The PDK used here is ASAP7 with modified .lib files: the timing, capacitance and power values were changed, while the .lef, .gds and wire RC files are unchanged. All results below are for the modified .lib, and differ from what the original PDK gives.

--- src/rtl/uart_pkg.sv ---
// Package: uart_pkg
// Items shared between the UART receiver and transmitter: the receiver state
// encoding and the frame-shape constants.
package uart_pkg;

   typedef enum logic [2:0] {
      IDLE,
      START,
      DATA,
      STOP,
      WAIT_HIGH
   } rx_state_t;

   // Payload bits per frame.
   localparam int DATA_BITS = 8;

   // Bits per frame with one stop bit: start + 8 data + stop.
   localparam int bit_count_done = 10;

endpackage

--- src/rtl/uart_sync2.sv ---
// Module: uart_sync2
// Two-flop synchronizer for a single asynchronous bit.
// Both flops reset to 1, which is the idle level of a serial line.
// Ports:
//   clock       in   system clock
//   tick_reset  in   synchronous, active-high reset
//   tick_async  in   asynchronous input bit
//   line        out  synchronized copy of tick_async, 2 clocks late
module uart_sync2 (
   input  logic clock,
   input  logic tick_reset,
   input  logic tick_async,
   output logic line
);

   logic sync_p0;
   logic sync_p1;

   always_ff @(posedge clock) begin
      if (tick_reset) begin
         sync_p0 <= 1'b1;
         sync_p1 <= 1'b1;
      end else begin
         // stage 0: first capture, may go metastable
         sync_p0 <= tick_async;
         // stage 1: settled value
         sync_p1 <= sync_p0;
      end
   end

   assign line = sync_p1;

endmodule

--- src/rtl/uart_rx.sv ---
// Module: uart_rx
// Serial receiver: 1 start bit, 8 data bits LSB first, 1 or more stop bits.
// Each bit is sampled once, at mid-bit, from the synchronized line.
// A good frame produces a 1-cycle get_valid_ret pulse with the byte held in
// get_buffer_ret; a low stop bit produces a 1-cycle get_error_ret pulse.
// Optional feature macro: UART_RX_CHECKSUM_EN adds a 32-bit running sum of
// all good bytes on get_checksum_ret.
// Ports:
//   clock             in   system clock
//   tick_reset        in   synchronous, active-high reset
//   tick_serial       in   raw serial line, idles high, asynchronous
//   get_valid_ret     out  1-cycle pulse: new byte in get_buffer_ret
//   get_buffer_ret    out  last good byte, held until the next good byte
//   get_error_ret     out  1-cycle pulse: framing error
//   get_busy_ret      out  receiver is not idle
//   get_checksum_ret  out  sum of good bytes mod 2^32 (UART_RX_CHECKSUM_EN only)
module uart_rx
   import uart_pkg::*;
#(
   parameter int cycles_per_bit = 4
) (
   input  logic        clock,
   input  logic        tick_reset,
   input  logic        tick_serial,
   output logic        get_valid_ret,
   output logic [7:0]  get_buffer_ret,
   output logic        get_error_ret,
   output logic        get_busy_ret
`ifdef UART_RX_CHECKSUM_EN
   ,
   output logic [31:0] get_checksum_ret
`endif
);

   localparam int              DW       = $clog2(cycles_per_bit);
   localparam logic [DW-1:0]   HALF     = DW'((cycles_per_bit - 1) / 2);
   localparam logic [DW-1:0]   LAST     = DW'(cycles_per_bit - 1);
   localparam logic [3:0]      LAST_BIT = 4'(DATA_BITS - 1);

   logic                 line;
   rx_state_t            state, state_n;
   logic [DW-1:0]        delay, delay_n;
   logic [3:0]           count, count_n;
   logic [DATA_BITS-1:0] shift, shift_n;
   logic [7:0]           buffer_n;
   logic                 valid_n;
   logic                 error_n;

   uart_sync2 u_sync (
      .clock      (clock),
      .tick_reset (tick_reset),
      .tick_async (tick_serial),
      .line       (line)
   );

   always_ff @(posedge clock) begin
      if (tick_reset) begin
         state          <= IDLE;
         delay          <= '0;
         count          <= '0;
         shift          <= '0;
         get_buffer_ret <= '0;
         get_valid_ret  <= 1'b0;
         get_error_ret  <= 1'b0;
      end else begin
         state          <= state_n;
         delay          <= delay_n;
         count          <= count_n;
         shift          <= shift_n;
         get_buffer_ret <= buffer_n;
         get_valid_ret  <= valid_n;
         get_error_ret  <= error_n;
      end
   end

   always_comb begin
      state_n  = state;
      delay_n  = delay;
      count_n  = count;
      shift_n  = shift;
      buffer_n = get_buffer_ret;
      valid_n  = 1'b0;
      error_n  = 1'b0;
      case (state)
         IDLE: begin
            if (!line) begin
               state_n = START;
               delay_n = '0;
            end
         end
         START: begin
            // Re-check the line at mid start bit so a short glitch is dropped.
            if (delay < HALF) begin
               delay_n = delay + 1'b1;
            end else if (!line) begin
               state_n = DATA;
               delay_n = '0;
               count_n = '0;
            end else begin
               state_n = IDLE;
            end
         end
         DATA: begin
            if (delay < LAST) begin
               delay_n = delay + 1'b1;
            end else begin
               shift_n = {line, shift[DATA_BITS-1:1]};
               delay_n = '0;
               count_n = count + 4'd1;
               if (count == LAST_BIT) state_n = STOP;
            end
         end
         STOP: begin
            // Leaving at mid stop bit leaves half a bit to catch the next start edge.
            if (delay < LAST) begin
               delay_n = delay + 1'b1;
            end else if (line) begin
               valid_n  = 1'b1;
               buffer_n = shift;
               delay_n  = '0;
               state_n  = IDLE;
            end else begin
               error_n = 1'b1;
               delay_n = '0;
               state_n = WAIT_HIGH;
            end
         end
         WAIT_HIGH: begin
            // A held-low line (break) must not look like a fresh start bit.
            if (line) state_n = IDLE;
         end
         default: begin
            state_n = IDLE;
         end
      endcase
   end

   assign get_busy_ret = (state != IDLE);

`ifdef UART_RX_CHECKSUM_EN
   always_ff @(posedge clock) begin
      if (tick_reset) begin
         get_checksum_ret <= '0;
      end else if (valid_n) begin
         get_checksum_ret <= get_checksum_ret + {24'h0, shift};
      end
   end
`endif

endmodule

--- config.mk ---
export PLATFORM = asap7
export DESIGN_NAME = uart_rx
export DESIGN_NICKNAME = d
export VERILOG_FILES = /design/src/rtl/uart_pkg.sv /design/src/rtl/uart_sync2.sv /design/src/rtl/uart_rx.sv
export SDC_FILE = /design/constraint.sdc
export NUM_CORES = 1
export LEC_CHECK = 0
export ABC_AREA = 1
export BUFFER_PORTS_ARGS = -buffer_cell BUFx2_ASAP7_75t_R
export CAP_MARGIN = 20
export CORE_ASPECT_RATIO = 0.7
export CORE_MARGIN = 2
export CORE_UTILIZATION = 40
export CORNER = TC
export DETAILED_ROUTE_END_ITERATION = 16
export PLACE_DENSITY = 0.68
export SLEW_MARGIN = 10
export SYNTH_ARGS = -nofsm -noshare
export SYNTH_HDL_FRONTEND = slang
export SYNTH_HIERARCHICAL = 1
export SYNTH_MINIMUM_KEEP_SIZE = 0
export SYNTH_SLANG_ARGS = --single-unit
export TC_NLDM_LIB_FILES = /design/modified/asap7sc7p5t_AO_RVT_TT_nldm_211120.lib /design/modified/asap7sc7p5t_INVBUF_RVT_TT_nldm_220122.lib /design/modified/asap7sc7p5t_OA_RVT_TT_nldm_211120.lib /design/modified/asap7sc7p5t_SIMPLE_RVT_TT_nldm_211120.lib /design/modified/asap7sc7p5t_SEQ_RVT_TT_nldm_220123.lib
--- constraint.sdc ---
# times in ps, capacitances in fF
create_clock -name clock -period 710 [get_ports clock]
set_input_delay 106.5 -clock clock [delete_from_list [all_inputs] [get_ports clock]]
set_output_delay 106.5 -clock clock [all_outputs]
set_load 1 [all_outputs]
--- asap7_excerpts/config.mk ---
# From asap7/config.mk (excerpt)
# A value set with ?= is a default, which the design's own settings replace.
export DONT_USE_CELLS          = *x1p*_ASAP7* *xp*_ASAP7*
export DONT_USE_CELLS          += SDF* ICG*
export MIN_ROUTING_LAYER       ?= M2
export MIN_CLK_ROUTING_LAYER   ?= M4
export MAX_ROUTING_LAYER       ?= M7
--- asap7_excerpts/tech.lef ---
# From asap7/lef/asap7_tech_1x_201209.lef (excerpt)
LAYER M1
  TYPE ROUTING ;
  DIRECTION VERTICAL ;
  PITCH 0.036 ;
  WIDTH 0.018 ;
END M1
LAYER M2
  TYPE ROUTING ;
  DIRECTION HORIZONTAL ;
  WIDTH 0.018 ;
  PITCH 0.045 0.036 ;
END M2
LAYER M3
  TYPE ROUTING ;
  DIRECTION VERTICAL ;
  PITCH 0.036 ;
  WIDTH 0.018 ;
END M3
LAYER M4
  TYPE ROUTING ;
  DIRECTION HORIZONTAL ;
  PITCH 0.048 ;
  WIDTH 0.024 ;
END M4
LAYER M5
  TYPE ROUTING ;
  DIRECTION VERTICAL ;
  PITCH 0.048 ;
  WIDTH 0.024 ;
END M5
LAYER M6
  TYPE ROUTING ;
  DIRECTION HORIZONTAL ;
  PITCH 0.064 ;
  WIDTH 0.032 ;
END M6
LAYER M7
  TYPE ROUTING ;
  DIRECTION VERTICAL ;
  PITCH 0.064 ;
  WIDTH 0.032 ;
  TYPE ROUTING ;
  DIRECTION VERTICAL ;
END M7
# From asap7/lef/asap7sc7p5t_28_R_1x_220121a.lef (excerpt)
SITE asap7sc7p5t
  CLASS CORE ;
  SIZE 0.054 BY 0.270 ;
END asap7sc7p5t
--- asap7_excerpts/setRC.tcl ---
# From asap7/setRC.tcl (excerpt)
# Resistance in kohm and capacitance in fF, per um of wire. Final timing uses extracted values instead.
set_layer_rc -layer M2 -resistance 4.62311E-02 -capacitance 1.84542E-01
set_layer_rc -layer M3 -resistance 3.63251E-02 -capacitance 1.53955E-01
set_layer_rc -layer M4 -resistance 2.03083E-02 -capacitance 1.89434E-01
set_layer_rc -layer M5 -resistance 1.93005E-02 -capacitance 1.71593E-01
set_layer_rc -layer M6 -resistance 1.18619E-02 -capacitance 1.76146E-01
set_layer_rc -layer M7 -resistance 1.25311E-02 -capacitance 1.47030E-01
set_wire_rc -signal -resistance 3.23151E-02 -capacitance 1.73323E-01
set_wire_rc -clock -resistance 5.13971E-02 -capacitance 1.44549E-01
--- asap7_excerpts/modified/cells.lib ---
/* modified .lib (not the original values) */
/* An excerpt, not the whole library; the values are the modified ones that the flow read. Cells:
   for some kinds of gate, the type with the most total area after synthesis of the first run. Some
   cells of the worst setup path after synthesis of the first run are included. Some of that path's
   arcs have their delay table, with only the index points near the path's slews and loads. Where
   several tables fit an arc's edges, the slowest sets its delay; tables that set no delay on this
   path are left out. The other tables are samples, cut to their first index points. Units and
   nominal conditions, the same in each file, are given once. Everything else is left out. */
/* /design/modified/asap7sc7p5t_AO_RVT_TT_nldm_211120.lib (modified) */
library (asap7sc7p5t_AO_RVT_TT_nldm_211120) {
  delay_model : table_lookup;
  capacitive_load_unit (1,ff);
  leakage_power_unit : "1pW";
  time_unit : "1ps";
  voltage_unit : "1V";
  nom_voltage : 0.7;
  lu_table_template (delay_template_7x7_x1) {
    variable_1 : input_net_transition;
    variable_2 : total_output_net_capacitance;
  }
  power_lut_template (power_template_7x7_x1) {
    variable_1 : input_transition_time;
    variable_2 : total_output_net_capacitance;
  }
  cell (AOI21x1_ASAP7_75t_R) {
    area : 0.11664;
    leakage_power () {
      value : 67.2883;
    }
    pin (Y) {
      direction : output;
      function : "(!A1 * !B) + (!A2 * !B)";
      max_capacitance : 23.04;
      timing () {
        related_pin : "A2";
        timing_sense : negative_unate;
        timing_type : combinational;
        cell_rise (delay_template_7x7_x1) {
          index_1 ("5, 10, 20, 40");
          index_2 ("0.36, 0.72, 1.44");
          values ( \
            "11.0203, 12.8167, 16.3531", \
            "12.7562, 14.5309, 18.1109", \
            "15.5864, 17.6454, 21.4621", \
            "19.5929, 22.0955, 26.6951" \
          );
        }
      }
      internal_power () {
        related_pin : "B";
        when : "(!A1 * !A2)";
        rise_power (power_template_7x7_x1) {
          index_1 ("5, 10, 20");
          index_2 ("0.36, 0.72");
          values ( \
            "0.182633, 0.185475", \
            "0.178497, 0.182031", \
            "0.178308, 0.178264" \
          );
        }
      }
    }
    pin (A1) {
      direction : input;
      capacitance : 0.967892;
    }
    pin (A2) {
      direction : input;
      capacitance : 0.838061;
    }
    pin (B) {
      direction : input;
      capacitance : 0.986902;
    }
  }
}
/* /design/modified/asap7sc7p5t_INVBUF_RVT_TT_nldm_220122.lib (modified) */
library (asap7sc7p5t_INVBUF_RVT_TT_nldm_211120) {
  lu_table_template (delay_template_7x7_x1) {
    variable_1 : input_net_transition;
    variable_2 : total_output_net_capacitance;
  }
  cell (BUFx12f_ASAP7_75t_R) {
    area : 0.26244;
    pin (Y) {
      direction : output;
      function : "A";
      max_capacitance : 368.64;
      timing () {
        related_pin : "A";
        timing_sense : positive_unate;
        timing_type : combinational;
        cell_fall (delay_template_7x7_x1) {
          index_1 ("20, 40, 80");
          index_2 ("5.76, 11.52, 23.04");
          values ( \
            "31.7851, 35.2516, 41.0281", \
            "40.5555, 44.1366, 50.0728", \
            "52.5644, 56.4379, 62.641" \
          );
        }
      }
    }
    pin (A) {
      direction : input;
      capacitance : 1.66344;
    }
  }
  cell (BUFx2_ASAP7_75t_R) {
    area : 0.0729;
    leakage_power () {
      value : 87.3126;
    }
    pin (Y) {
      direction : output;
      function : "A";
      max_capacitance : 92.16;
    }
    pin (A) {
      direction : input;
      capacitance : 0.379338;
    }
  }
  cell (INVx1_ASAP7_75t_R) {
    area : 0.04374;
    leakage_power () {
      value : 26.091;
    }
    pin (Y) {
      direction : output;
      function : "!A";
      max_capacitance : 46.08;
    }
    pin (A) {
      direction : input;
      capacitance : 0.644725;
    }
  }
  cell (INVx5_ASAP7_75t_R) {
    area : 0.10206;
    pin (Y) {
      direction : output;
      function : "!A";
      max_capacitance : 184.32;
      timing () {
        related_pin : "A";
        timing_sense : negative_unate;
        timing_type : combinational;
        cell_rise (delay_template_7x7_x1) {
          index_1 ("5, 10, 20");
          index_2 ("2.88, 5.76, 11.52");
          values ( \
            "7.4747, 10.3987, 16.1428", \
            "9.67128, 12.6694, 18.3691", \
            "12.7871, 16.7676, 22.9885" \
          );
        }
      }
    }
    pin (A) {
      direction : input;
      capacitance : 3.02379;
    }
  }
}
/* /design/modified/asap7sc7p5t_OA_RVT_TT_nldm_211120.lib (modified) */
library (asap7sc7p5t_OA_RVT_TT_nldm_211120) {
  lu_table_template (delay_template_7x7_x1) {
    variable_1 : input_net_transition;
    variable_2 : total_output_net_capacitance;
  }
  power_lut_template (power_template_7x7_x1) {
    variable_1 : input_transition_time;
    variable_2 : total_output_net_capacitance;
  }
  cell (OA21x2_ASAP7_75t_R) {
    area : 0.10206;
    leakage_power () {
      value : 113.806;
    }
    pin (Y) {
      direction : output;
      function : "(A1 * B) + (A2 * B)";
      max_capacitance : 92.16;
      timing () {
        related_pin : "B";
        timing_sense : positive_unate;
        timing_type : combinational;
        when : "(A1 * !A2)";
        cell_rise (delay_template_7x7_x1) {
          index_1 ("20, 40");
          index_2 ("1.44, 2.88");
          values ( \
            "38.6056, 44.2208", \
            "44.8217, 50.5051" \
          );
        }
      }
      internal_power () {
        related_pin : "B";
        when : "(!A1 * A2)";
        rise_power (power_template_7x7_x1) {
          index_1 ("5, 10, 20");
          index_2 ("1.44, 2.88, 5.76");
          values ( \
            "0.104696, 0.109755, 0.114888", \
            "0.102464, 0.10737, 0.112635", \
            "0.0999412, 0.102213, 0.10793" \
          );
        }
      }
    }
    pin (A1) {
      direction : input;
      capacitance : 0.371638;
    }
    pin (A2) {
      direction : input;
      capacitance : 0.391877;
    }
    pin (B) {
      direction : input;
      capacitance : 0.383678;
    }
  }
}
/* /design/modified/asap7sc7p5t_SIMPLE_RVT_TT_nldm_211120.lib (modified) */
library (asap7sc7p5t_SIMPLE_RVT_TT_nldm_211120) {
  lu_table_template (delay_template_7x7_x1) {
    variable_1 : input_net_transition;
    variable_2 : total_output_net_capacitance;
  }
  cell (AND3x1_ASAP7_75t_R) {
    area : 0.08748;
    leakage_power () {
      value : 41.3116;
    }
    pin (Y) {
      direction : output;
      function : "(A * B * C)";
      max_capacitance : 46.08;
      timing () {
        related_pin : "A";
        timing_sense : positive_unate;
        timing_type : combinational;
        cell_rise (delay_template_7x7_x1) {
          index_1 ("5, 10");
          index_2 ("0.72, 1.44");
          values ( \
            "33.7309, 39.5558", \
            "35.7265, 41.6242" \
          );
        }
      }
    }
    pin (A) {
      direction : input;
      capacitance : 0.412828;
    }
    pin (B) {
      direction : input;
      capacitance : 0.387111;
    }
    pin (C) {
      direction : input;
      capacitance : 0.386603;
    }
  }
  cell (NAND2x2_ASAP7_75t_R) {
    area : 0.1458;
    pin (Y) {
      direction : output;
      function : "(!A) + (!B)";
      max_capacitance : 92.16;
      timing () {
        related_pin : "B";
        timing_sense : negative_unate;
        timing_type : combinational;
        cell_rise (delay_template_7x7_x1) {
          index_1 ("20, 40, 80");
          index_2 ("5.76, 11.52");
          values ( \
            "39.2184, 59.0787", \
            "51.7412, 72.2603", \
            "70.3643, 96.3248" \
          );
        }
      }
    }
    pin (A) {
      direction : input;
      capacitance : 1.28777;
    }
    pin (B) {
      direction : input;
      capacitance : 1.36648;
    }
  }
  cell (NAND3x1_ASAP7_75t_R) {
    area : 0.16038;
    leakage_power () {
      value : 81.8902;
    }
    pin (Y) {
      direction : output;
      function : "(!A) + (!B) + (!C)";
      max_capacitance : 46.08;
    }
    pin (A) {
      direction : input;
      capacitance : 0.866699;
    }
    pin (B) {
      direction : input;
      capacitance : 0.844421;
    }
    pin (C) {
      direction : input;
      capacitance : 0.80936;
    }
  }
  cell (NOR2x1_ASAP7_75t_R) {
    area : 0.08748;
    leakage_power () {
      value : 31.1839;
    }
    pin (Y) {
      direction : output;
      function : "(!A * !B)";
      max_capacitance : 46.08;
    }
    pin (A) {
      direction : input;
      capacitance : 0.811102;
    }
    pin (B) {
      direction : input;
      capacitance : 0.823916;
    }
  }
  cell (NOR2x2_ASAP7_75t_R) {
    area : 0.1458;
    pin (Y) {
      direction : output;
      function : "(!A * !B)";
      max_capacitance : 92.16;
      timing () {
        related_pin : "B";
        timing_sense : negative_unate;
        timing_type : combinational;
        cell_fall (delay_template_7x7_x1) {
          index_1 ("10, 20, 40, 80, 160");
          index_2 ("2.88, 5.76, 11.52");
          values ( \
            "14.1881, 20.1305, 31.6972", \
            "18.2329, 24.4203, 35.9145", \
            "24.0846, 32.1382, 44.6611", \
            "31.896, 43.0462, 59.6425", \
            "42.7632, 57.9426, 80.7586" \
          );
        }
      }
    }
    pin (A) {
      direction : input;
      capacitance : 1.56394;
    }
    pin (B) {
      direction : input;
      capacitance : 1.66117;
    }
  }
  cell (OR3x1_ASAP7_75t_R) {
    area : 0.08748;
    leakage_power () {
      value : 46.4297;
    }
    pin (Y) {
      direction : output;
      function : "(A) + (B) + (C)";
      max_capacitance : 46.08;
      timing () {
        related_pin : "A";
        timing_sense : positive_unate;
        timing_type : combinational;
        cell_rise (delay_template_7x7_x1) {
          index_1 ("5, 10, 20");
          index_2 ("0.72, 1.44");
          values ( \
            "26.0772, 32.0754", \
            "29.3616, 35.3484", \
            "34.9966, 40.9979" \
          );
        }
      }
    }
    pin (A) {
      direction : input;
      capacitance : 0.479122;
    }
    pin (B) {
      direction : input;
      capacitance : 0.44798;
    }
    pin (C) {
      direction : input;
      capacitance : 0.448212;
    }
  }
  cell (XOR2x2_ASAP7_75t_R) {
    area : 0.16038;
    leakage_power () {
      value : 114.862;
    }
    pin (Y) {
      direction : output;
      function : "(A * !B) + (!A * B)";
      max_capacitance : 92.16;
      timing () {
        related_pin : "A";
        timing_sense : positive_unate;
        timing_type : combinational;
        when : "!B";
        cell_rise (delay_template_7x7_x1) {
          index_1 ("5, 10");
          index_2 ("1.44, 2.88");
          values ( \
            "29.3406, 34.3166", \
            "30.8771, 35.8497" \
          );
        }
      }
    }
    pin (A) {
      direction : input;
      capacitance : 0.745878;
    }
    pin (B) {
      direction : input;
      capacitance : 0.787345;
    }
  }
}
/* /design/modified/asap7sc7p5t_SEQ_RVT_TT_nldm_220123.lib (modified) */
library (asap7sc7p5t_SEQ_RVT_TT_nldm_220123) {
  lu_table_template (delay_template_7x7) {
    variable_1 : input_net_transition;
    variable_2 : total_output_net_capacitance;
  }
  power_lut_template (passive_power_template_7x1) {
    variable_1 : input_transition_time;
  }
  cell (DFFHQNx1_ASAP7_75t_R) {
    area : 0.2916;
    leakage_power () {
      value : 135.545;
    }
    pin (QN) {
      direction : output;
      function : "IQN";
      max_capacitance : 46.08;
      timing () {
        related_pin : "CLK";
        timing_sense : non_unate;
        timing_type : rising_edge;
        cell_fall (delay_template_7x7) {
          index_1 ("5, 10");
          index_2 ("1.44, 2.88");
          values ( \
            "81.0066, 94.3118", \
            "83.7864, 97.093" \
          );
        }
      }
    }
    pin (CLK) {
      direction : input;
      capacitance : 0.417768;
      internal_power () {
        when : "(!D * !QN)";
        fall_power (passive_power_template_7x1) {
          index_1 ("5, 10, 20");
          values ( \
            "0.545145, 0.541885, 0.536281" \
          );
        }
      }
    }
    pin (D) {
      direction : input;
      capacitance : 0.491763;
    }
    ff (IQN,IQNN) {
      clocked_on : "CLK";
      next_state : "!D";
    }
  }
}
The following results are with the modified .lib, not the original.
After elaboration in Yosys (flattened, before gate mapping):

Index checks and enable logic that the tools add are counted.

* bits of input ports: 3
* logic and storage cells: 56
* bits in registers: 29
* output and inout bits: 11

* add/subtract/negate cells: 2
* muxes and demuxes: 19
* equality and inequality tests: 12
* reductions and logical operators: 10
* $lt $le $gt $ge: 2
* bitwise operators: 2

Operators with widths (number)
* $mux W3: 7
* $pmux W3 S5: 1
* $mux W4: 3
* $ne A2 B2 Y1 const B: 6
* $mux W2: 4
* $pmux W4 S2: 1
* $eq A3 B2 Y1 const B: 2
* $pmux W2 S3: 1
* $reduce_and A6 Y1: 1
* $reduce_bool A3 Y1: 2
* $add A4 B1 Y4 const B: 1
* $eq A4 B3 Y1 const B: 1
* $reduce_and A4 Y1: 1
* $eq A3 B1 Y1 const B: 1
* $eq A3 B3 Y1 const B: 1
* $logic_not A3 Y1: 1
* $reduce_and A3 Y1: 1
* $reduce_or A3 Y1: 1
* $add A2 B1 Y2 const B: 1
* $lt A2 B1 Y1 const B: 1
* $lt A2 B2 Y1 const B: 1
* $mux W1: 2
* $ne A2 B1 Y1 const B: 1
* $not A1 Y1: 2
* other kinds (3): 3

Depth between registers and ports, before layout:

Gate-level depths: netlist of the first run.

* depth in word-level cells: 4
* gate-level depth with buffers: 10
* depth with buffers taken out: 8

Hierarchy:

Netlist of the first run, hierarchy kept.

By module, submodules not included
* uart_rx: instances 1, area each 22.949 µm², cells each 186, seq. area each 7.873 µm²
* uart_sync2: instances 1, area each 0.977 µm², cells each 7, seq. area each 0.583 µm²

Least setup slack after synthesis of the first run:

No wires, ideal clock.

* path kind: flip-flop to flip-flop
* from: register state[2]
* to: register shift[2]
* period minus slack after synthesis: 385.3 ps
* setup slack: 324.7 ps
* arrival time: 355.5 ps
* cell stages (with the launch flop): 10
* path buffers: 3
* library setup time: 29.8 ps
* data required time: 680.2 ps
* cell sequence: DFFHQNx1 > BUFx12f > INVx5 > NOR2x2 > NAND2x2 > NOR2x2 > BUFx6f > AOI21x1 > OA21x2 > BUFx3

* cells in the longest elaborated chain, start to end: 2

Ends and longest elaborated chain
* from (decl): RTL line uart_rx.sv:41 `rx_state_t state, state_n;`
* from (signal assigned): RTL line uart_rx.sv:66 `state <= state_n;`
* $eq A3 B2 Y1: RTL line uart_rx.sv:84 `case (state)`
* $reduce_and A2 Y1 (no source line)
* to (signal assigned): RTL line uart_rx.sv:69 `shift <= shift_n;`
* to (decl): RTL line uart_rx.sv:44 `logic [DATA_BITS-1:0] shift, shift_n;`

Every way passes these cells.
A chain may end at the register's enable or synchronous reset.

Final worst setup path of the first run:

* from: register state[0]
* to: output port get_busy_ret

* cells in the longest elaborated chain, start to end: 1

Ends and longest elaborated chain
* $reduce_bool A3 Y1: RTL line uart_rx.sv:138 `assign get_busy_ret = (state != IDLE);`
* to (decl): RTL line uart_rx.sv:28 `output logic get_busy_ret`

Every way passes these cells.

The excerpt's cells in the synthesized netlist of the first run:

Cells by type
* DFFHQNx1: number 29, total area 8.456 µm²
* AOI21x1: number 30, total area 3.499 µm²
* OA21x2: number 18, total area 1.837 µm²
* BUFx2: number 21, total area 1.531 µm²
* INVx1: number 34, total area 1.487 µm²
* NOR2x1: number 16, total area 1.400 µm²
* NAND3x1: number 6, total area 0.962 µm²
* BUFx12f: number 2, total area 0.525 µm²
* AND3x1: number 4, total area 0.350 µm²
* XOR2x2: number 2, total area 0.321 µm²
* NAND2x2: number 2, total area 0.292 µm²
* NOR2x2: number 2, total area 0.292 µm²
* INVx5: number 1, total area 0.102 µm²
* OR3x1: number 1, total area 0.087 µm²
* other types (11): number 25, total area 2.785 µm²
* all cells: number 193, total area 23.926 µm²

Worst setup path after synthesis of the first run, arc by arc:

No wires, ideal clock.

* path kind: flip-flop to flip-flop
* clock arrival at the launching flip-flop: 0.0 ps

Arc by arc
* DFFHQNx1: arc CLK to QN, edge in and out rise to fall, slew at the input 0.0 ps, fanout 1, load capacitance 1.66 fF, arc delay 80.3 ps, arrival at the output 80.3 ps
* BUFx12f: arc A to Y, edge in and out fall to fall, slew at the input 42.4 ps, fanout 7, load capacitance 7.69 fF, arc delay 42.5 ps, arrival at the output 122.8 ps
* INVx5: arc A to Y, edge in and out fall to rise, slew at the input 16.2 ps, fanout 2, load capacitance 2.10 fF, arc delay 10.6 ps, arrival at the output 133.4 ps
* NOR2x2: arc B to Y, edge in and out rise to fall, slew at the input 10.9 ps, fanout 6, load capacitance 4.06 fF, arc delay 17.0 ps, arrival at the output 150.4 ps
* NAND2x2: arc B to Y, edge in and out fall to rise, slew at the input 24.5 ps, fanout 7, load capacitance 6.90 fF, arc delay 46.0 ps, arrival at the output 196.4 ps
* NOR2x2: arc B to Y, edge in and out rise to fall, slew at the input 64.7 ps, fanout 8, load capacitance 6.72 fF, arc delay 41.4 ps, arrival at the output 237.7 ps
* BUFx6f: arc A to Y, edge in and out fall to fall, slew at the input 45.9 ps, fanout 10, load capacitance 4.61 fF, arc delay 44.0 ps, arrival at the output 281.7 ps
* AOI21x1: arc A2 to Y, edge in and out fall to rise, slew at the input 16.7 ps, fanout 1, load capacitance 0.38 fF, arc delay 14.8 ps, arrival at the output 296.5 ps
* OA21x2: arc B to Y, edge in and out rise to rise, slew at the input 20.9 ps, fanout 1, load capacitance 0.45 fF, arc delay 35.0 ps, arrival at the output 331.5 ps
* BUFx3: arc A to Y, edge in and out rise to rise, slew at the input 12.4 ps, fanout 1, load capacitance 0.49 fF, arc delay 24.0 ps, arrival at the output 355.5 ps

* arrival time: 355.5 ps
* data required time: 680.2 ps
* setup slack: 324.7 ps

The following results are with the modified .lib, not the original.
==> impl_metrics.csv, run 1 <==
group,metric,value,unit
finish,final_util,42.5,%
cts,cts_sinks,29,
sta,setup_viol_count_final,0,
sta,finalMaxSlewViolations,0,
logic_synthesis,yosys_warnings,33,
grt,grt_pass1_wl,539,um
logic_synthesis,synth_top_area_share,35.3,%
logic_synthesis,syn_nets,196,
critical_path,critPathArrivalTime,361,ps
sta,fmax,2140,MHz
critical_path,path_class,"flip-flop to output pin",
logic_synthesis,synth_ff_type,"DFFHQNx1",
logic_synthesis,synth.most_common_cell,"INVx1",
sta,skew,5.96,ps
cts,hold_buffers,0,
logic_synthesis,yosys.area.top_type,"DFFHQNx1",
logic_synthesis,synth.cell_area,23.9,um^2
critical_path,start_kind,"flip-flop",
die,rows,23,
route,drc,0,
die,ioPinCount,14,
route,post_drt_wl_per_cell,1.34,um
cts,clock_latency,72,ps
logic_synthesis,ys_ff_latch,29,
finish,antenna_cells,0,
pwr,peakVddDrop,1.22,mV
finish,syn_to_final_growth,1.16,%
run_status,outcome,"finished clean",
place,port_buffers,13,
grt,grt.overflow.total,0,
pwr,p_leak,12.0,nW
die,die_area,139,um^2
cts,clock_path_buffers,2,
hold_path,hp-class,"primary input to flip-flop",
grt,first_global_vias,1193,
route,first_pass_iters,2,
sta,period_share,65.9,%
job,drv_cap,0,
sta,tns,0,ps
cts,cts.repair.resized,0,
cts,numCtsBuffers,5,
finish,fillCellCount,296,
pwr,power_density,3420,mW/mm^2
die,die_h,10.5,um
cts,tritoncts,"done",
route,drt-total-wl,310,um
route,vias,1270,
logic_synthesis,postSynthCellCount,193,
die,die_w,13.2,um
die,start_util,42.0,%
critical_path,required,604,ps
cts,h-tree-depth,2,
sta,finalCriticalPeriod,468,ps
sta,relSlewSlack,57.4,%
grt,grt_max_degree,26,
cts,cts-root-buf,"BUFx2",
finish,num-nets-final,188,
logic_synthesis,synthTopCellsByArea,"DFFHQNx1 (35%), AOI21x1 (15%), OA21x2 (7.7%)",
sta,rsz0062_at_grt,"false",
place,place_hpwl,233,um
logic_synthesis,synthTopCellsByCount,"INVx1 (34), AOI21x1 (30), DFFHQNx1 (29)",
logic_synthesis,ys_types,25,
grt,gr-usage-all-layers,2.98,%
finish,final_layout_size_suffix_gt1_share,28.0,%
critical_path,cp_max_fo,5,
sta,worstMarginPinSlew,136,ps
route,drt-initial-drc-count,30,
critical_path,end_kind,"output pin",
cts,clkTransAtPathRegs,38,ps
route,detail-route-antenna-nets,0,
cts,cts_setup_buffers,0,
route,avgViaCountPerCell,5.47,
logic_synthesis,ys_seq_area_share,35.3,%
logic_synthesis,synth_area_per_cell,0.124,um^2
place,gp_congestion,0.528,
sta,hold_viol,0,
die,core,57.0,um^2
logic_synthesis,async_flop_share,0,%
==> report_power, final <==
group / switching, mW / total, mW / leakage [nW] / internal, mW
registers: 0.00132 / 0.0482 / 3.75 / 0.0469
clock network: 0.0150 / 0.0225 / 0.336 / 0.00753
logic: 0.00800 / 0.0120 / 7.96 / 0.00403
==> sequential cells by signal (all words and copies together), names as in the netlist <==
| signal | count |
|---|---|
| u_sync/sync_p0 | 1 |
| shift | 8 |
| get_valid_ret | 1 |
| count | 4 |
| u_sync/line | 1 |
| delay | 2 |
| get_error_ret | 1 |
| get_buffer_ret | 8 |
| state | 3 |
==> final timing paths <==
kind                                startpoint              to  slack (ps)  cells after the start
worst max-delay path                  state[0]    get_busy_ret         242                      3
worst min register to register  u_sync/sync_p0     u_sync/line          78                      1
worst min-delay path               tick_serial  u_sync/sync_p0          49                      3
worst max register to register        state[2]        state[1]         275                      6
==> layer usage <==
metal	vias to the layer above	track usage (%)	routed length (um)
M7	-	0	0
M6	0	0	0
M5	0	0.942	7
M4	14	1.97	25
M3	29	4.42	122
M2	663	7.41	155
M1	564	-	-
==> critical path, stage by stage (launching register included) <==
cell and delay, ps:
DFFHQNx1 126, INVx1 51, OR3x1 77, BUFx2 36
==> metrics by stage <==
step	setup WS, ps	hold slack, ps	cell area (um^2)	power (mW)	instances
after floorplan	325	77.5	23.9	0.0616	193
after global placement	285	79.5	23.6	0.0626	224
after detailed placement	279	80.1	23.6	0.0625	224
after CTS	236	45.6	24.2	0.0837	232
after global routing	221	40.4	24.2	0.0861	232
final	242	48.5	24.2	0.0827	232
==> cell usage in the layout, fill, tap and decap left out <==
master	count
AND2x2	1
AND2x4	1
AND3x1	4
AO21x1	2
AOI21x1	30
BUFx2	18
BUFx3	1
BUFx6f	1
DFFHQNx1	29
INVx1	34
INVx2	4
INVx5	1
NAND2x1	5
NAND2x2	2
NAND3x1	6
NOR2x1	16
NOR2x2	2
NOR3x1	4
OA21x2	18
OAI21x1	3
OR3x1	1
XNOR2x2	1
XOR2x2	2
==> area by class of cell <==
cell class | instances | area, um^2 | share of cell area, %
multi-input cells | 98 | 11.0 | 45.6
flip-flops and latches | 29 | 8.46 | 34.9
inverters | 37 | 1.71 | 7.05
well taps | 46 | 1.34 | 5.54
repair buffers | 14 | 1.09 | 4.52
clock buffers | 6 | 0.452 | 1.87
clock inverters | 2 | 0.117 | 0.482
==> logic make-up (layout without fill, tap and decap cells) <==
logic type / count (synthesis) / in the layout / share of synthesized area [%]
AND/OR/NAND/NOR: 42 / 42 / 19.6
AO/OA/AOI/OAI: 53 / 53 / 24.5
buffers and inverters: 66 / 59 / 18.5
XOR/XNOR: 3 / 3 / 2.01
flip-flops: 29 / 29 / 35.3
(Power assumes the default switching activity.)
==> inputs of run 2 (changes only) <==
- clock period: 710 -> 435 ps (I/O delays scaled with it)
The following results are with the modified .lib, not the original.
==> impl_metrics.csv, run 2 (synthesized netlist as in run 1, its figures left out) <==
group,metric,value,unit
finish,final_cell_count_no_fill,235,
die,die_area,139,um^2
cts,clock_path_buffers,2,
critical_path,rr_startpoint,"state[2]",
cts,cts_setup_buffers,0,
sta,setup_viol_count_final,0,
sta,period_share,93.7,%
finish,finalInstanceArea,25.0,um^2
route,avgViaCountPerCell,5.55,
grt,gr-usage-all-layers,3.00,%
critical_path,cp_max_fo,5,
critical_path,required,370,ps
die,rows,23,
die,core,57.0,um^2
critical_path,crit_chain,"INVx1 -> OR3x1 -> BUFx2",
finish,num-nets-final,191,
sta,skew,5.11,ps
sta,finalCriticalPeriod,408,ps
route,wl_m3,120,um
sta,finalMaxSlewViolations,0,
critical_path,r2r_end,"state[1]",
route,vias,1304,
finish,fillCellCount,278,
route,route.m4.wl,23,um
die,die_w,13.2,um
critical_path,start_kind,"flip-flop",
grt,first_global_vias,1177,
pwr,power_density,6230,mW/mm^2
die,die_h,10.5,um
cts,h-tree-depth,2,
sta,tns,0,ps
grt,grt_pass1_wl,539,um
sta,relSlewSlack,63.1,%
finish,final_cell_mix,"INVx1 (34), AOI21x1 (30), DFFHQNx1 (28)",
route,drc,0,
grt,grt_max_degree,18,
pwr,p_leak,13.2,nW
die,start_util,42.0,%
critical_path,end_kind,"output pin",
die,ioPinCount,14,
place,port_buffers,13,
cts,tritoncts,"done",
cts,clkTransAtPathRegs,39,ps
finish,antenna_cells,0,
sta,fmax,2450,MHz
sta,worstMarginPinSlew,118,ps
route,drt-initial-drc-count,41,
finish,seq_area,8.47,um^2
route,wl_m2,161,um
critical_path,timing.critical_path.to,"get_busy_ret",
hold_path,hp-class,"primary input to flip-flop",
cts,clock_latency,71,ps
critical_path,cp-startpoint,"state[0]",
finish,final_layout_size_suffix_gt1_share,29.6,%
place,gp_congestion,0.502,
pwr,peakVddDrop,3.02,mV
finish,final_util,43.9,%
critical_path,worst_r2r_path_depth,6,
critical_path,slowest_stage,"DFFHQNx2",
critical_path,r2r_slack,43,ps
sta,rsz0062_at_grt,"false",
cts,cts_sinks,29,
critical_path,cp_slowest_stage_delay,122,ps
sta,hold_viol,0,
grt,grt.overflow.total,0,
finish,syn_to_final_growth,4.69,%
pwr,power,0.156,mW
finish,multi_input_area,11.0,um^2
finish,layout_commonest_cell,"INVx1",
run_status,outcome,"finished clean",
cts,numCtsBuffers,5,
route,post_drt_wl_per_cell,1.34,um
place,post-place-cells,226,
critical_path,critPathArrivalTime,342,ps
route,detail-route-antenna-nets,0,
place,place_hpwl,245,um
route,drt-total-wl,314,um
route,first_pass_iters,2,
cts,cts-root-buf,"BUFx2",
finish,reg.largest.list,"get_buffer_ret x8, shift x8, count x4",
job,drv_cap,0,
critical_path,path_class,"flip-flop to output pin",
place,placed_area,23.9,um^2
-- run 2: cell types whose count changed in the layout (fill, tap and decap cells not counted), sizes merged --
cell	previous run	this run
BUF	20	25
INV	39	37
-- run 2: metal layers --
layer | vias up | part of all wire, % | GRT usage, %
M4 | 12 | 7.3 | 1.83
M3 | 41 | 38 | 4.29
M6 | 0 | 0 | 0
M2 | 681 | 51 | 7.75
M5 | 0 | 2.5 | 0.971
M1 | 570 | - | -
M7 | - | 0 | 0
-- run 2: where the power goes --
group | internal (mW) | leakage [nW] | switching, mW
logic | 0.00667 | 8.54 | 0.0131
registers | 0.0767 | 3.78 | 0.00207
clock network | 0.0330 | 0.873 | 0.0247
total | 0.116 | 13.2 | 0.0398
-- run 2: through the flow --
step,setup slack [ps],hold slack [ps]
3_3_place_gp,50.4,82.4
3_5_place_dp,45.2,81.3
2_1_floorplan,49.7,63.7
6_report,27.4,24.6
4_1_cts,4.35,2.64
5_1_grt,9.10,22.3
-- run 2: final cells by class --
class	count	area share [%]
clock buffer	8	4.13
inverter	37	6.81
multi-input combinational	98	44.1
sequential	29	33.8
tap	46	5.36
timing repair buffer	17	5.82
-- run 2: what timing repair did --
item / 4_1_cts / 5_1_grt
hold buffers: 0 / 1
hold endpoints to repair: 0 / 1
setup endpoints to repair: 0 / 1
gates resized for setup: 0 / 1
-- run 2: critical path, delay by kind of cell, from the launching register on --
family	cells	cell delay [ps]
DFF	1	122
buffers and inverters	2	78
and+or+nand+nor	1	71
-- run 2: worst min-delay path by stage --
stage	cells after the start	slack, ps	end	from
final	2	25	count[3]	tick_reset
after global routing	2	22	count[3]	tick_reset
after CTS	3	3	u_sync/sync_p0	tick_serial
after detailed placement	1	81	u_sync/line	u_sync/sync_p0
after global placement	1	82	u_sync/line	u_sync/sync_p0
after floorplan	2	64	u_sync/line	tick_reset
==> inputs of run 3 (changes only) <==
- SLEW_MARGIN: 10 -> 5
- clock period: 435 -> 420 ps (I/O delays scaled with it)
The following results are with the modified .lib, not the original.
==> impl_metrics.csv, run 3 (synthesized netlist as in run 1, its figures left out) <==
group,metric,value,unit
run_status,outcome,"finished clean",
finish,fillCellCount,285,
finish,num-nets-final,192,
sta,period_share,92.0,%
critical_path,cp_max_fo,5,
finish,layout_commonest_cell,"INVx1",
sta,rsz0062_at_grt,"false",
die,rows,23,
sta,hold_viol,0,
critical_path,end_kind,"output pin",
finish,reg.largest.list,"get_buffer_ret x8, shift x8, count x4",
cts,numCtsBuffers,5,
die,core,57.0,um^2
route,first_pass_iters,2,
sta,holdWs,23.7,ps
route,drt-total-wl,310,um
route,drc,0,
place,port_buffers,13,
route,vias,1286,
route,post_drt_wl_per_cell,1.31,um
critical_path,critPathArrivalTime,323,ps
pwr,peakVddDrop,2.12,mV
route,detail-route-antenna-nets,0,
sta,setup_viol_count_final,0,
cts,clock_latency,71,ps
cts,cts_sinks,29,
cts,clkTransAtPathRegs,40,ps
finish,final_layout_size_suffix_gt1_share,29.5,%
place,place_hpwl,238,um
grt,grt.overflow.total,0,
sta,tns,0,ps
critical_path,slowest_stage,"DFFHQNx1",
grt,gr-usage-all-layers,2.98,%
die,ioPinCount,14,
die,die_w,13.2,um
cts,cts-root-buf,"BUFx2",
sta,finalMaxSlewViolations,0,
critical_path,required,357,ps
sta,worstMarginPinSlew,117,ps
pwr,p_leak,12.8,nW
pwr,power_density,5740,mW/mm^2
grt,first_global_vias,1193,
cts,clock_path_buffers,2,
critical_path,crit_chain,"BUFx6f -> INVx1 -> OR3x1 -> BUFx2",
die,die_h,10.5,um
grt,grt_max_degree,18,
die,start_util,42.0,%
finish,syn_to_final_growth,3.29,%
sta,skew,4.74,ps
job,drv_cap,0,
cts,cts.repair.resized,0,
finish,final_cell_count_no_fill,236,
critical_path,start_kind,"flip-flop",
critical_path,path_class,"flip-flop to output pin",
grt,grt_pass1_wl,543,um
sta,relSlewSlack,63.5,%
die,die_area,139,um^2
sta,fmax,2590,MHz
hold_path,hp-class,"primary input to flip-flop",
route,drt-initial-drc-count,12,
place,post-place-cells,226,
route,avgViaCountPerCell,5.45,
sta,finalCriticalPeriod,386,ps
finish,antenna_cells,0,
place,gp_congestion,0.496,
critical_path,cp_slowest_stage_delay,110,ps
cts,h-tree-depth,2,
cts,tritoncts,"done",
finish,final_cell_mix,"INVx1 (34), AOI21x1 (30), DFFHQNx1 (29)",
-- run 3: cell count changes in the layout (fill, tap and decap cells not counted) --
| cell | delta |
|---|---|
| INVx2 | +2 |
| DFFHQNx1 | +1 |
| DFFHQNx2 | -1 |
| BUFx24 | -1 |
-- run 3: power breakdown --
part | switching, mW | internal, mW | total, mW | leakage [nW]
Combinational | 0.0144 | 0.00798 | 0.0224 | 8.73
Clock | 0.0260 | 0.0128 | 0.0387 | 0.336
Sequential | 0.00136 | 0.0792 | 0.0806 | 3.75
Total | 0.0418 | 0.0999 | 0.142 | 12.8
-- run 3: worst max-delay path: cells and delay by family, from the launching register on --
family,cells,cell delay (ps)
flip-flops,1,110
buffers and inverters,3,88
AND/OR/NAND/NOR,1,54
-- run 3: final timing paths --
check	from	to	slack (ps)	cells past startpoint
setup / recovery	state[1]	get_busy_ret	34	4
hold / removal	tick_reset	state[2]	24	2
setup reg to reg	state[2]	count[3]	34	6
hold reg to reg	u_sync/sync_p0	u_sync/line	79	1
-- run 3: final cells by class --
| type | instances | area, um^2 | share of cell area [%] |
|---|---|---|---|
| sequential | 29 | 8.46 | 34.2 |
| clock inverter | 2 | 0.117 | 0.472 |
| clock buffer | 6 | 0.452 | 1.83 |
| inverter | 37 | 1.71 | 6.90 |
| tap | 46 | 1.34 | 5.43 |
| timing repair buffer | 18 | 1.60 | 6.49 |
| multi-input combinational | 98 | 11.0 | 44.7 |
-- run 3: routing by layer --
layer,GRT usage [%],wire (um),vias to the layer above
M4,1.83,31,13
M1,-,-,572
M5,0.736,6,0
M6,0,0,0
M7,0,0,-
M3,4.64,121,45
M2,7.46,150,656
-- run 3: metrics by stage --
step	total power, mW	utilization [%]	instance area [um^2]	setup WS (ps)
5_1_grt	0.147	43.4	24.7	12.0
2_1_floorplan	0.104	-	23.9	34.7
3_3_place_gp	0.105	42.0	23.9	36.1
3_5_place_dp	0.105	42.0	23.9	29.0
4_1_cts	0.143	43.2	24.6	28.7
6_report	0.142	43.4	24.7	33.8
-- run 3: timing repair --
item                       CTS  global route
setup buffers                1             0
hold endpoints to repair     0             1
setup endpoints to repair    1             0
hold buffers                 0             1
